`config.mk`:
```
export PLATFORM = asap7
export DESIGN_NAME = adc_sample_ctrl
export DESIGN_NICKNAME = d
export VERILOG_FILES = /design/src/rtl/adc_sample_ctrl.sv
export SDC_FILE = /design/constraint.sdc
export NUM_CORES = 1
export LEC_CHECK = 0
export ABC_AREA = 1
export BUFFER_PORTS_ARGS = -buffer_cell BUFx2_ASAP7_75t_R
export CAP_MARGIN = 20
export CORE_MARGIN = 2
export CORE_UTILIZATION = 47
export CORNER = BC
export CTS_BUF_LIST = BUFx8_ASAP7_75t_R
export DETAILED_ROUTE_END_ITERATION = 7
export PLACE_DENSITY = 0.79
export SYNTH_ARGS = -nofsm -noshare
export SYNTH_HDL_FRONTEND = slang
export SYNTH_SLANG_ARGS = --single-unit
```
`constraint.sdc`:
```
# times in ps, capacitances in fF
create_clock -name clk -period 290 [get_ports clk]
set_clock_uncertainty 20 [all_clocks]
set_input_delay 14.5 -clock clk [delete_from_list [all_inputs] [get_ports clk]]
set_output_delay 14.5 -clock clk [all_outputs]
set_load 0.5 [all_outputs]
```
`src/rtl/adc_sample_ctrl.sv`:
```
`default_nettype none
// ============================================================================
// Module   : adc_sample_ctrl
// Brief    : Paced ADC conversion requester with 4-phase req/rdy handshake,
//            sample counting, handshake timeout and overrun flags.
// Revision : 1.0
// ============================================================================
module adc_sample_ctrl #(
    parameter int DATA_W  = 8,
    parameter int DIV     = 4,
    parameter int TIMEOUT = 16,
    parameter int RST_CYC = 4
) (
    input  logic              clk,
    input  logic              reset,
    input  logic              i_en,
    input  logic              i_err_clr,
    input  logic              i_adc_rdy,
    input  logic [DATA_W-1:0] i_adc_dat,
    output logic              o_adc_req,
    output logic              o_adc_rst,
    output logic [DATA_W-1:0] o_smp_dat,
    output logic              o_smp_vld,
    output logic [31:0]       o_smp_cnt,
    output logic              o_busy,
    output logic              o_err_to,
    output logic              o_ovr
);

    localparam int c_DIV_W = (DIV > 1) ? $clog2(DIV) : 1;
    localparam int c_TO_W  = (TIMEOUT > 1) ? $clog2(TIMEOUT) : 1;
    localparam int c_RC_W  = (RST_CYC > 1) ? $clog2(RST_CYC) : 1;

    localparam logic [c_DIV_W-1:0] c_DIV_LAST = c_DIV_W'(DIV - 1);
    localparam logic [c_TO_W-1:0]  c_TO_LAST  = c_TO_W'(TIMEOUT - 1);
    localparam logic [c_RC_W-1:0]  c_RC_LAST  = c_RC_W'(RST_CYC - 1);

    typedef enum logic [1:0] {
        ST_ARST    = 2'd0,
        ST_IDLE    = 2'd1,
        ST_REQ     = 2'd2,
        ST_WAIT_LO = 2'd3
    } state_t;

    state_t              r_state;
    logic [c_DIV_W-1:0]  r_div_cnt;
    logic [c_TO_W-1:0]   r_to_cnt;
    logic [c_RC_W-1:0]   r_rst_cnt;
    logic                r_adc_req;
    logic                r_adc_rst;
    logic [DATA_W-1:0]   r_smp_dat;
    logic                r_smp_vld;
    logic [31:0]         r_smp_cnt;
    logic                r_busy;
    logic                r_err_to;
    logic                r_ovr;
    logic                w_tick;

    assign w_tick = i_en && (r_div_cnt == c_DIV_LAST);

    // Divider is held at zero while disabled so re-enabling gives a full period.
    always_ff @(posedge clk or posedge reset) begin
        if (reset) begin
            r_div_cnt <= '0;
        end else if (!i_en || w_tick) begin
            r_div_cnt <= '0;
        end else begin
            r_div_cnt <= r_div_cnt + 1'b1;
        end
    end

    always_ff @(posedge clk or posedge reset) begin
        if (reset) begin
            r_state   <= ST_ARST;
            r_to_cnt  <= '0;
            r_rst_cnt <= '0;
            r_adc_req <= 1'b0;
            r_adc_rst <= 1'b1;
            r_smp_dat <= '0;
            r_smp_vld <= 1'b0;
            r_smp_cnt <= '0;
            r_busy    <= 1'b1;
            r_err_to  <= 1'b0;
            r_ovr     <= 1'b0;
        end else begin
            r_smp_vld <= 1'b0;

            if (w_tick && (r_state != ST_IDLE)) begin
                r_ovr <= 1'b1;
            end else if (i_err_clr) begin
                r_ovr <= 1'b0;
            end

            // A timeout raised below overrides this clear in the same cycle.
            if (i_err_clr) begin
                r_err_to <= 1'b0;
            end

            case (r_state)
                ST_ARST: begin
                    if (r_rst_cnt == c_RC_LAST) begin
                        r_adc_rst <= 1'b0;
                        r_busy    <= 1'b0;
                        r_state   <= ST_IDLE;
                    end else begin
                        r_rst_cnt <= r_rst_cnt + 1'b1;
                    end
                end
                ST_IDLE: begin
                    if (w_tick) begin
                        r_adc_req <= 1'b1;
                        r_to_cnt  <= '0;
                        r_busy    <= 1'b1;
                        r_state   <= ST_REQ;
                    end
                end
                ST_REQ: begin
                    if (i_adc_rdy) begin
                        r_smp_dat <= i_adc_dat;
                        r_smp_vld <= 1'b1;
                        r_smp_cnt <= r_smp_cnt + 32'd1;
                        r_adc_req <= 1'b0;
                        r_to_cnt  <= '0;
                        r_state   <= ST_WAIT_LO;
                    end else if (r_to_cnt == c_TO_LAST) begin
                        r_adc_req <= 1'b0;
                        r_err_to  <= 1'b1;
                        r_adc_rst <= 1'b1;
                        r_rst_cnt <= '0;
                        r_state   <= ST_ARST;
                    end else begin
                        r_to_cnt <= r_to_cnt + 1'b1;
                    end
                end
                ST_WAIT_LO: begin
                    if (!i_adc_rdy) begin
                        r_busy  <= 1'b0;
                        r_state <= ST_IDLE;
                    end else if (r_to_cnt == c_TO_LAST) begin
                        r_err_to  <= 1'b1;
                        r_adc_rst <= 1'b1;
                        r_rst_cnt <= '0;
                        r_state   <= ST_ARST;
                    end else begin
                        r_to_cnt <= r_to_cnt + 1'b1;
                    end
                end
                default: begin
                    r_adc_req <= 1'b0;
                    r_adc_rst <= 1'b1;
                    r_rst_cnt <= '0;
                    r_busy    <= 1'b1;
                    r_state   <= ST_ARST;
                end
            endcase
        end
    end

    assign o_adc_req = r_adc_req;
    assign o_adc_rst = r_adc_rst;
    assign o_smp_dat = r_smp_dat;
    assign o_smp_vld = r_smp_vld;
    assign o_smp_cnt = r_smp_cnt;
    assign o_busy    = r_busy;
    assign o_err_to  = r_err_to;
    assign o_ovr     = r_ovr;

endmodule
`default_nettype wire

```
==> results of run 1 <==
final cells by class:
class                           count  area [µm²]
Multi-Input combinational cell    219       22.58
Clock buffer                        5      0.8748
Tap cell                           72       2.100
Inverter                           73       3.222
Sequential cell                    56       21.23
Timing Repair Buffer               86       6.299
Tie cell                           56       2.449
Clock inverter                      2      0.1458
Fill cell                         501       37.67
logic make-up (layout without fill, tap and decap cells):
logic type | after synthesis | after routing | share of synthesized area
compound gates | 44 | 44 | 0.09738
xor+xnor | 23 | 23 | 0.07827
buf+inv | 76 | 166 | 0.07304
flops | 56 | 56 | 0.4487
other cells | 1 | 56 | 0.0009245
simple gates | 152 | 152 | 0.3017
power by group through the flow:
stage	Combinational, mW	Clock [mW]	Sequential (mW)
6_report	0.329	0.179	0.356
5_1_grt	0.348	0.188	0.360
4_1_cts	0.328	0.179	0.356
3_5_place_dp	0.319	0	0.362
3_3_place_gp	0.315	0	0.360
2_1_floorplan	0.252	0	0.357
how the worst min path moves through the flow:
stage	startpoint	endpoint	slack, ps	cells after the start
6_report	i_adc_dat[6]	o_smp_dat[6]	0.5	5
4_1_cts	i_adc_dat[6]	o_smp_dat[6]	0.9	5
3_5_place_dp	i_en	r_div_cnt[1]	11	2
3_3_place_gp	i_en	r_div_cnt[1]	11	2
2_1_floorplan	i_en	r_div_cnt[1]	-6	1
5_1_grt	i_adc_dat[1]	o_smp_dat[1]	1	5
cell usage in the layout, fill, tap and decap left out, types with 3 or more instances in the layout:
master       count
NAND2x1         38
AOI21x1          7
AND2x2          17
OAI21x1          6
AO21x1          18
OA21x2           8
AND3x1          24
TIEHIx1         56
INVx1           71
BUFx8            5
NOR2x1          54
XOR2x2          22
NAND2x2          3
BUFx2           84
NOR3x1           3
DFFASRHQNx1     56
NOR2x2           3
metrics by stage:
step	util	cells	setup WS [ps]	instance area (µm²)	hold slack [ps]
global placement	0.5797	536	40.22	55.99	10.50
floorplan	-	407	81.21	49.72	-6.170
detailed placement	0.5797	536	33.87	55.99	10.61
finish	0.6099	569	25.79	58.90	0.4827
CTS	0.6099	569	31.41	58.90	0.8774
global route	0.6099	569	19.92	58.90	1.148
registers in the layout (all words and copies together), names as in the netlist:
name,cells
o_ovr,1
o_busy,1
o_smp_dat,8
o_smp_cnt,32
r_div_cnt,2
r_to_cnt,4
o_smp_vld,1
r_state,2
o_err_to,1
o_adc_rst,1
o_adc_req,1
r_rst_cnt,2
worst max-delay path, stage by stage (launching register included):
cell         delay (ps)
DFFASRHQNx1          61
INVx2                28
NAND2x2              47
NOR2x2               25
NAND2x2              16
NOR2x2               12
NAND2x1              11
XOR2x2               24
timing repair:
action	in CTS	in global routing
hold endpoints to repair	32	0
gates resized for setup	0	0
hold buffers	26	0
Yosys cell counts (2+ instances only):
cell type    instances
OA21x2               8
INVx1               71
NOR3x1               3
INVx2                2
AND2x4               2
AND3x1              24
AO21x1              18
AOI21x1              7
OR4x1                2
OR3x1                2
OAI21x1              6
NOR2x1              54
DFFASRHQNx1         56
AND2x2              17
BUFx2                2
NAND2x2              3
NOR2x2               3
XOR2x2              22
AND4x1               2
NAND2x1             38
layer usage:
metal | wire length, µm | track usage | vias up | share of wire
M1 | - | - | 1300 | -
M2 | 387 | 0.1406 | 1830 | 0.39
M3 | 472 | 0.1218 | 200 | 0.47
M4 | 112 | 0.02938 | 28 | 0.11
M5 | 24 | 0.01339 | 0 | 0.024
M6 | 0 | 0 | 0 | 0
M7 | 0 | 0 | - | 0
==> qor.yml, run 1 <==
cts_tree: "built"
wl_per_cell_um: 1.752
switching_share: 0.3758
syn_to_final_growth_pct: 24.50
async_reset_ff_frac: 1.000
io-pin-count: 59
die_x_um: 14.03
slew_violations: 0
fin_nets: 510
cp-end-kind: "flip-flop"
critPathMaxFanout: 19
first_pass_iters: 4
synth_area_leaders: "DFFASRHQNx1, NOR2x1, XOR2x2"
powerDensity_nw_per_um2: 14680
path_class: "flip-flop to flip-flop"
synth_cells: 352
core.rowCount: 36
switching_power_mw: 0.3249
clock_latency_ps: 39
setup.worst_path.start: "r_state[1]"
tns_ps: 0
yosysSeqAreaShare: 0.4487
core_um2: 96.58
cts_buffers: 5
cts_sinks: 56
p_total_mw: 0.8647
power_leakage_nw: 29.77
yosys.area.top_type: "DFFASRHQNx1"
max-clock-path-buffers: 2
rrSetupSlack_ps: 26
hp-class: "input port to flip-flop"
cts_max_level: 2
ys_warn_count: 1
die_area_um2: 196.9
drive_gt1_frac: 0.3058
endpoint: "o_smp_cnt[19]"
ys_ff_latch: 56
dr_total_vias: 3358
worstSetupStartpointType: "flip-flop"
path_clk_slew_ps: 18
grt_pass1_wl_mm: 1.619
yosys.cell_types.count: 30
drt-initial-drc-count: 72
rr_endpoint: "o_smp_cnt[19]"
rsz0062_at_grt: "false"
max-slew-margin-rel: 0.6050
power.share.clock: 0.208
fin_crit_sh: 0.9111
finalSetupViolCount: 0
arrival_ps: 269
port_buffers: 58
antenna_cells: 0
root_buffer: "BUFx8"
outcome: "complete, no violations"
intPower_mw: 0.5397
fmax_ghz: 3.785
wirelength_um: 997
vdd_drop_max_uv: 5015
power_frac_seq: 0.412
grt_pass1_vias: 3220
vias_per_cell: 5.902
grt.total_usage: 0.06249
syn_area_um2: 47.31
tightestPinTransition_ps: 126.4
r2r-start: "r_state[1]"
finalCriticalPeriod_ps: 264.2
synth_top_area_share: 0.4487
reg2reg_depth: 7
synth_ff_type: "DFFASRHQNx1"
post-cts-setup-buffers: 0
maxCapViolCount: 0
initial_core_util: 0.4899
chipHeight_um: 14.03
drc: 0
gr-total-overflow: 0
pwr-share-comb: 0.381
hpwlAfterDp_um: 776.5
routabilityCongestion: 0.5685
grt_start_max_net_pins: 23
syn_avg_cell_area_um2: 0.1344
ant_nets: 0
worstPathRequired_ps: 295
hold_viol: 0
Power figures use the tool's default switching activity.
==> run 2: changes to the inputs <==
- CELL_PAD_IN_SITES_DETAIL_PLACEMENT: not set -> 0
- CELL_PAD_IN_SITES_GLOBAL_PLACEMENT: not set -> 2
- CORE_ASPECT_RATIO: not set -> 0.7
- CORE_UTILIZATION: 47 -> 38
- PLACE_DENSITY: 0.79 -> 0.91
==> qor.yml, run 2 (synthesized netlist as in run 1, its figures left out) <==
cts_sinks: 56  # unchanged
cts_tree: "built"  # unchanged
largest_reg_flops: 32  # unchanged
hold_viol: 0  # unchanged
rsz0062_at_grt: "false"  # unchanged
tns_ps: 0  # unchanged
cts_resized: 0  # unchanged
fin_crit_sh: 0.8620  # was 0.9111
layout_commonest_cell: "BUFx2"  # unchanged
layout.cells.non_filler: 566  # was 569
post-cts-setup-buffers: 0  # unchanged
ctsHoldBuffers: 27  # was 26
max-clock-path-buffers: 2  # unchanged
dp.cells: 531  # was 536
ant_nets: 0  # unchanged
first_pass_iters: 6  # was 4
fmax_ghz: 4.001  # was 3.785 GHz
hold_start: "i_adc_dat[0]"  # was i_adc_dat[6]
root_buffer: "BUFx8"  # unchanged
arrival_ps: 255  # was 269 ps
rr_endpoint: "o_smp_cnt[19]"  # unchanged
grt_pass1_wl_mm: 1.632  # was 1.619 mm
vdd_drop_max_uv: 3998  # was 5015 µV
final_cell_mix: "BUFx2, INVx1, DFFASRHQNx1, TIEHIx1, NOR2x1"  # unchanged
drive_gt1_frac: 0.3100  # was 0.3058
powerDensity_nw_per_um2: 15130  # was 14680 nW/µm²
hold_path_end: "o_smp_dat[0]"  # was o_smp_dat[6]
grt_start_max_net_pins: 25  # was 23
fin_nets: 512  # was 510
worstPathRequired_ps: 295  # about the same
grt.total_usage: 0.05434  # was 0.06249
vias_per_cell: 6.030  # was 5.902
hp-class: "input port to flip-flop"  # unchanged
drc: 0  # unchanged
clock_latency_ps: 39  # about the same
path_class: "flip-flop to flip-flop"  # unchanged
antenna_cells: 0  # unchanged
chipHeight_um: 13.34  # was 14.03 µm
die_area_um2: 231.2  # was 196.9 µm²
cts_buffers: 5  # unchanged
maxCapViolCount: 0  # unchanged
core_um2: 118.4  # was 96.58 µm²
setup_ws_ps: 40.03  # was 25.79 ps
reg2reg_depth: 7  # unchanged
p_total_mw: 0.8951  # was 0.8647 mW
drt-initial-drc-count: 33  # was 72
routabilityCongestion: 0.5489  # was 0.5685
dr_total_vias: 3413  # was 3358
grt_pass1_vias: 3121  # was 3220
outcome: "complete, no violations"  # unchanged
hpwlAfterDp_um: 821.1  # was 776.5 µm
worstSetupStartpointType: "flip-flop"  # unchanged
syn_to_final_growth_pct: 25.05  # was 24.50%
core.rowCount: 33  # was 36
cp-end-kind: "flip-flop"  # unchanged
pre_cts_ws_ps: 45.87  # was 33.87 ps
initial_core_util: 0.3997  # was 0.4899
slew_violations: 0  # unchanged
die_x_um: 17.34  # was 14.03 µm
cts_max_level: 2  # unchanged
finalCriticalPeriod_ps: 250.0  # was 264.2 ps
port_buffers: 58  # unchanged
wl_per_cell_um: 1.816  # was 1.752 µm
r2r-start: "r_state[0]"  # was r_state[1]
tightestPinTransition_ps: 151.3  # was 126.4 ps
finalSetupViolCount: 0  # unchanged
design_area_um2: 59.17  # was 58.90 µm²
placed_area_um2: 55.90  # was 55.99 µm²
max-slew-margin-rel: 0.5271  # was 0.6050
rrSetupSlack_ps: 40  # was 26 ps
wirelength_mm: 1.028  # was 997 µm
io-pin-count: 59  # unchanged
path_clk_slew_ps: 15  # was 18 ps
gr-total-overflow: 0  # unchanged
critPathMaxFanout: 19  # unchanged
hold_depth: 5  # unchanged
power_leakage_nw: 30.16  # was 29.77 nW
-- run 2: worst max path at each step --
stage          slack (ps)            end  startpoint
6_report               40  o_smp_cnt[19]  r_state[0]
5_1_grt                32  o_smp_cnt[19]  r_state[0]
4_1_cts                42  o_smp_cnt[19]  r_state[0]
3_5_place_dp           46  o_smp_cnt[19]  r_state[0]
3_3_place_gp           49  o_smp_cnt[19]  r_state[0]
2_1_floorplan          81  o_smp_cnt[19]  r_state[1]
-- run 2: stage by stage --
| stage | hold WS, ps | util |
|---|---|---|
| floorplan | -6.170 | - |
| global placement | 11.00 | 0.4723 |
| detailed placement | 11.18 | 0.4723 |
| CTS | 0.2220 | 0.4999 |
| global route | 0.7279 | 0.4999 |
| finish | 1.400 | 0.4999 |
-- run 2: layer usage --
metal	wire length, µm	up-vias	track usage
M1	-	1305	-
M2	464	1859	0.1382
M6	0	0	0
M7	0	-	0
M3	421	210	0.09061
M4	103	39	0.02176
M5	39	0	0.01733
-- run 2: power by group --
group / internal, mW / switching (mW) / total, mW
combinational: 0.155 / 0.178 / 0.333
sequential: 0.307 / 0.0482 / 0.355
clock: 0.111 / 0.0961 / 0.207
-- run 2: cell type report --
class / instances / area [µm²]
Clock buffer: 7 / 1.225
Timing Repair Buffer: 88 / 6.459
Clock inverter: 1 / 0.07290
Multi-Input combinational cell: 219 / 22.58
Sequential cell: 56 / 21.23
Fill cell: 695 / 59.19
Inverter: 73 / 3.222
Tie cell: 56 / 2.449
Tap cell: 66 / 1.925
-- run 2: critical path: stages (launching register included) --
cell and delay (ps):
DFFASRHQNx1 56, AND2x4 29, NAND2x2 38, NOR2x2 26
NAND2x2 16, NOR2x2 12, NAND2x1 11, XOR2x2 24
==> run 3: changes to the inputs <==
- CORE_UTILIZATION: 38 -> 41
- PLACE_DENSITY: 0.91 -> 0.95
- clock period: 290 -> 315 ps (I/O delays scaled with it)
==> qor.yml, run 3 (synthesized netlist as in run 1, its figures left out) <==
cpMaxStageDelayCell: "DFFASRHQNx1"  # unchanged
wirelength_um: 987  # was 1.028 mm
largest_reg_flops: 32  # unchanged
drive_gt1_frac: 0.3044  # was 0.3100
grt_start_max_net_pins: 57  # was 25
path_class: "flip-flop to flip-flop"  # unchanged
design_area_um2: 58.58  # was 59.17 µm²
rr_endpoint: "o_smp_cnt[19]"  # unchanged
grt.total_usage: 0.05514  # was 0.05434
root_buffer: "BUFx8"  # unchanged
cts_tree: "built"  # unchanged
grt_pass1_wl_mm: 1.566  # was 1.632 mm
vias_per_cell: 5.982  # was 6.030
reg2reg_depth: 7  # unchanged
fin_crit_sh: 0.8362  # was 0.8620
fmax_ghz: 3.796  # was 4.001 GHz
vdd_drop_max_uv: 4729  # was 3998 µV
dr_total_vias: 3350  # was 3413
outcome: "complete, no violations"  # unchanged
cts_max_level: 2  # unchanged
hold_slack_ps: 2.640  # was 1.400 ps
core.rowCount: 32  # was 33
hpwlAfterDp_um: 786.2  # was 821.1 µm
crit_chain: "INVx2 -> NAND2x2 -> NOR2x2 -> NAND2x2 -> NOR2x2 -> NAND2x1 -> XOR2x2"  # was AND2x4 -> NAND2x2 -> NOR2x2 -> NAND2x2 -> NOR2x2 -> NAND2x1 -> XOR2x2
layout_commonest_cell: "BUFx2"  # unchanged
port_buffers: 58  # unchanged
placed_area_um2: 55.67  # was 55.90 µm²
maxCapViolCount: 0  # unchanged
worstSetupStartpointType: "flip-flop"  # unchanged
clock_latency_ps: 39  # about the same
cts_sinks: 56  # unchanged
critPathMaxFanout: 19  # unchanged
grt_pass1_vias: 3057  # was 3121
drt-initial-drc-count: 64  # was 33
hold_viol: 0  # unchanged
io-pin-count: 59  # unchanged
hold_depth: 5  # unchanged
cts_buffers: 5  # unchanged
final_cell_mix: "BUFx2, INVx1, DFFASRHQNx1, TIEHIx1, NOR2x1"  # unchanged
slowest_delay_ps: 59  # was 56 ps
finalSetupViolCount: 0  # unchanged
fin_nets: 508  # was 512
tightestPinTransition_ps: 141.0  # was 151.3 ps
drc: 0  # unchanged
post-cts-setup-buffers: 0  # unchanged
syn_to_final_growth_pct: 23.82  # was 25.05%
power_leakage_nw: 29.71  # was 30.16 nW
hp-class: "input port to flip-flop"  # unchanged
max-slew-margin-rel: 0.5592  # was 0.5271
ctsHoldBuffers: 25  # was 27
gr-total-overflow: 0  # unchanged
die_area_um2: 218.7  # was 231.2 µm²
first_pass_iters: 4  # was 6
pre_cts_ws_ps: 56.72  # was 45.87 ps
core_um2: 110.1  # was 118.4 µm²
routabilityCongestion: 0.5744  # was 0.5489
tns_ps: 0  # unchanged
hold_path_end: "r_state[0]"  # was o_smp_dat[0]
worstPathRequired_ps: 320  # was 295 ps
wl_per_cell_um: 1.763  # was 1.816 µm
powerDensity_nw_per_um2: 13580  # was 15130 nW/µm²
r2r-start: "r_state[1]"  # was r_state[0]
path_clk_slew_ps: 15  # about the same
setup_ws_ps: 51.59  # was 40.03 ps
antenna_cells: 0  # unchanged
max-clock-path-buffers: 2  # unchanged
arrival_ps: 268  # was 255 ps
rrSetupSlack_ps: 52  # was 40 ps
die_x_um: 16.84  # was 17.34 µm
cp-end-kind: "flip-flop"  # unchanged
ant_nets: 0  # unchanged
rsz0062_at_grt: "false"  # unchanged
chipHeight_um: 12.99  # was 13.34 µm
hold_start: "i_adc_rdy"  # was i_adc_dat[0]
cts_resized: 0  # unchanged
finalCriticalPeriod_ps: 263.4  # was 250.0 ps
initial_core_util: 0.4297  # was 0.3997
slew_violations: 0  # unchanged
run 3: cell count changes in the layout (fill, tap and decap cells not counted):
| cell | delta |
|---|---|
| BUFx8 | -2 |
| INVx2 | +1 |
| BUFx2 | -2 |
| INVx4 | +1 |
| BUFx3 | -2 |
run 3: stage by stage:
stage | std cells | util | total power [mW]
after detailed placement | 527 | 0.5056 | 0.6269
final | 560 | 0.5320 | 0.7957
after floorplan | 407 | - | 0.5614
after global routing | 560 | 0.5320 | 0.8267
after CTS | 560 | 0.5320 | 0.8015
after global placement | 527 | 0.5056 | 0.6239
run 3: worst max-delay path by stage:
stage / depth (start not counted) / endpoint / startpoint / slack, ps
floorplan: 7 / o_smp_cnt[19] / r_state[1] / 106
detailed placement: 7 / o_smp_cnt[19] / r_state[1] / 57
global route: 7 / o_smp_cnt[19] / r_state[1] / 42
finish: 7 / o_smp_cnt[19] / r_state[1] / 52
CTS: 7 / o_smp_cnt[19] / r_state[1] / 54
global placement: 7 / o_smp_cnt[19] / r_state[1] / 62
run 3: area by class of cell:
| class | count | area [µm²] |
|---|---|---|
| fillers | 610 | 51.53 |
| multi-input cells | 219 | 22.58 |
| flip-flops and latches | 56 | 21.23 |
| repair buffers | 84 | 6.138 |
| inverters | 73 | 3.222 |
| tie cells | 56 | 2.449 |
| well taps | 64 | 1.866 |
| clock buffers | 5 | 0.8748 |
| clock inverters | 3 | 0.2187 |
run 3: routing by layer:
metal	vias to the layer above	part of all wire	wire length [µm]	global-route usage
M6	0	0	0	0
M5	0	0.040	39	0.01439
M3	194	0.42	414	0.09662
M2	1820	0.44	436	0.1349
M1	1296	-	-	-
M4	40	0.097	96	0.02471
M7	-	0	0	0
run 3: worst max-delay path: cells and delay by family, from the launching register on:
family                 cells  cell delay, ps
AND/OR/NAND/NOR            5             112
flip-flops                 1              59
buffers and inverters      1              27
XOR/XNOR                   1              24
run 3: power breakdown:
| part | internal [mW] | total, mW | switching [mW] |
|---|---|---|---|
| Sequential | 0.283 | 0.327 | 0.0447 |
| Clock | 0.0771 | 0.169 | 0.0916 |
| Combinational | 0.138 | 0.300 | 0.161 |
| Total | 0.498 | 0.796 | 0.298 |
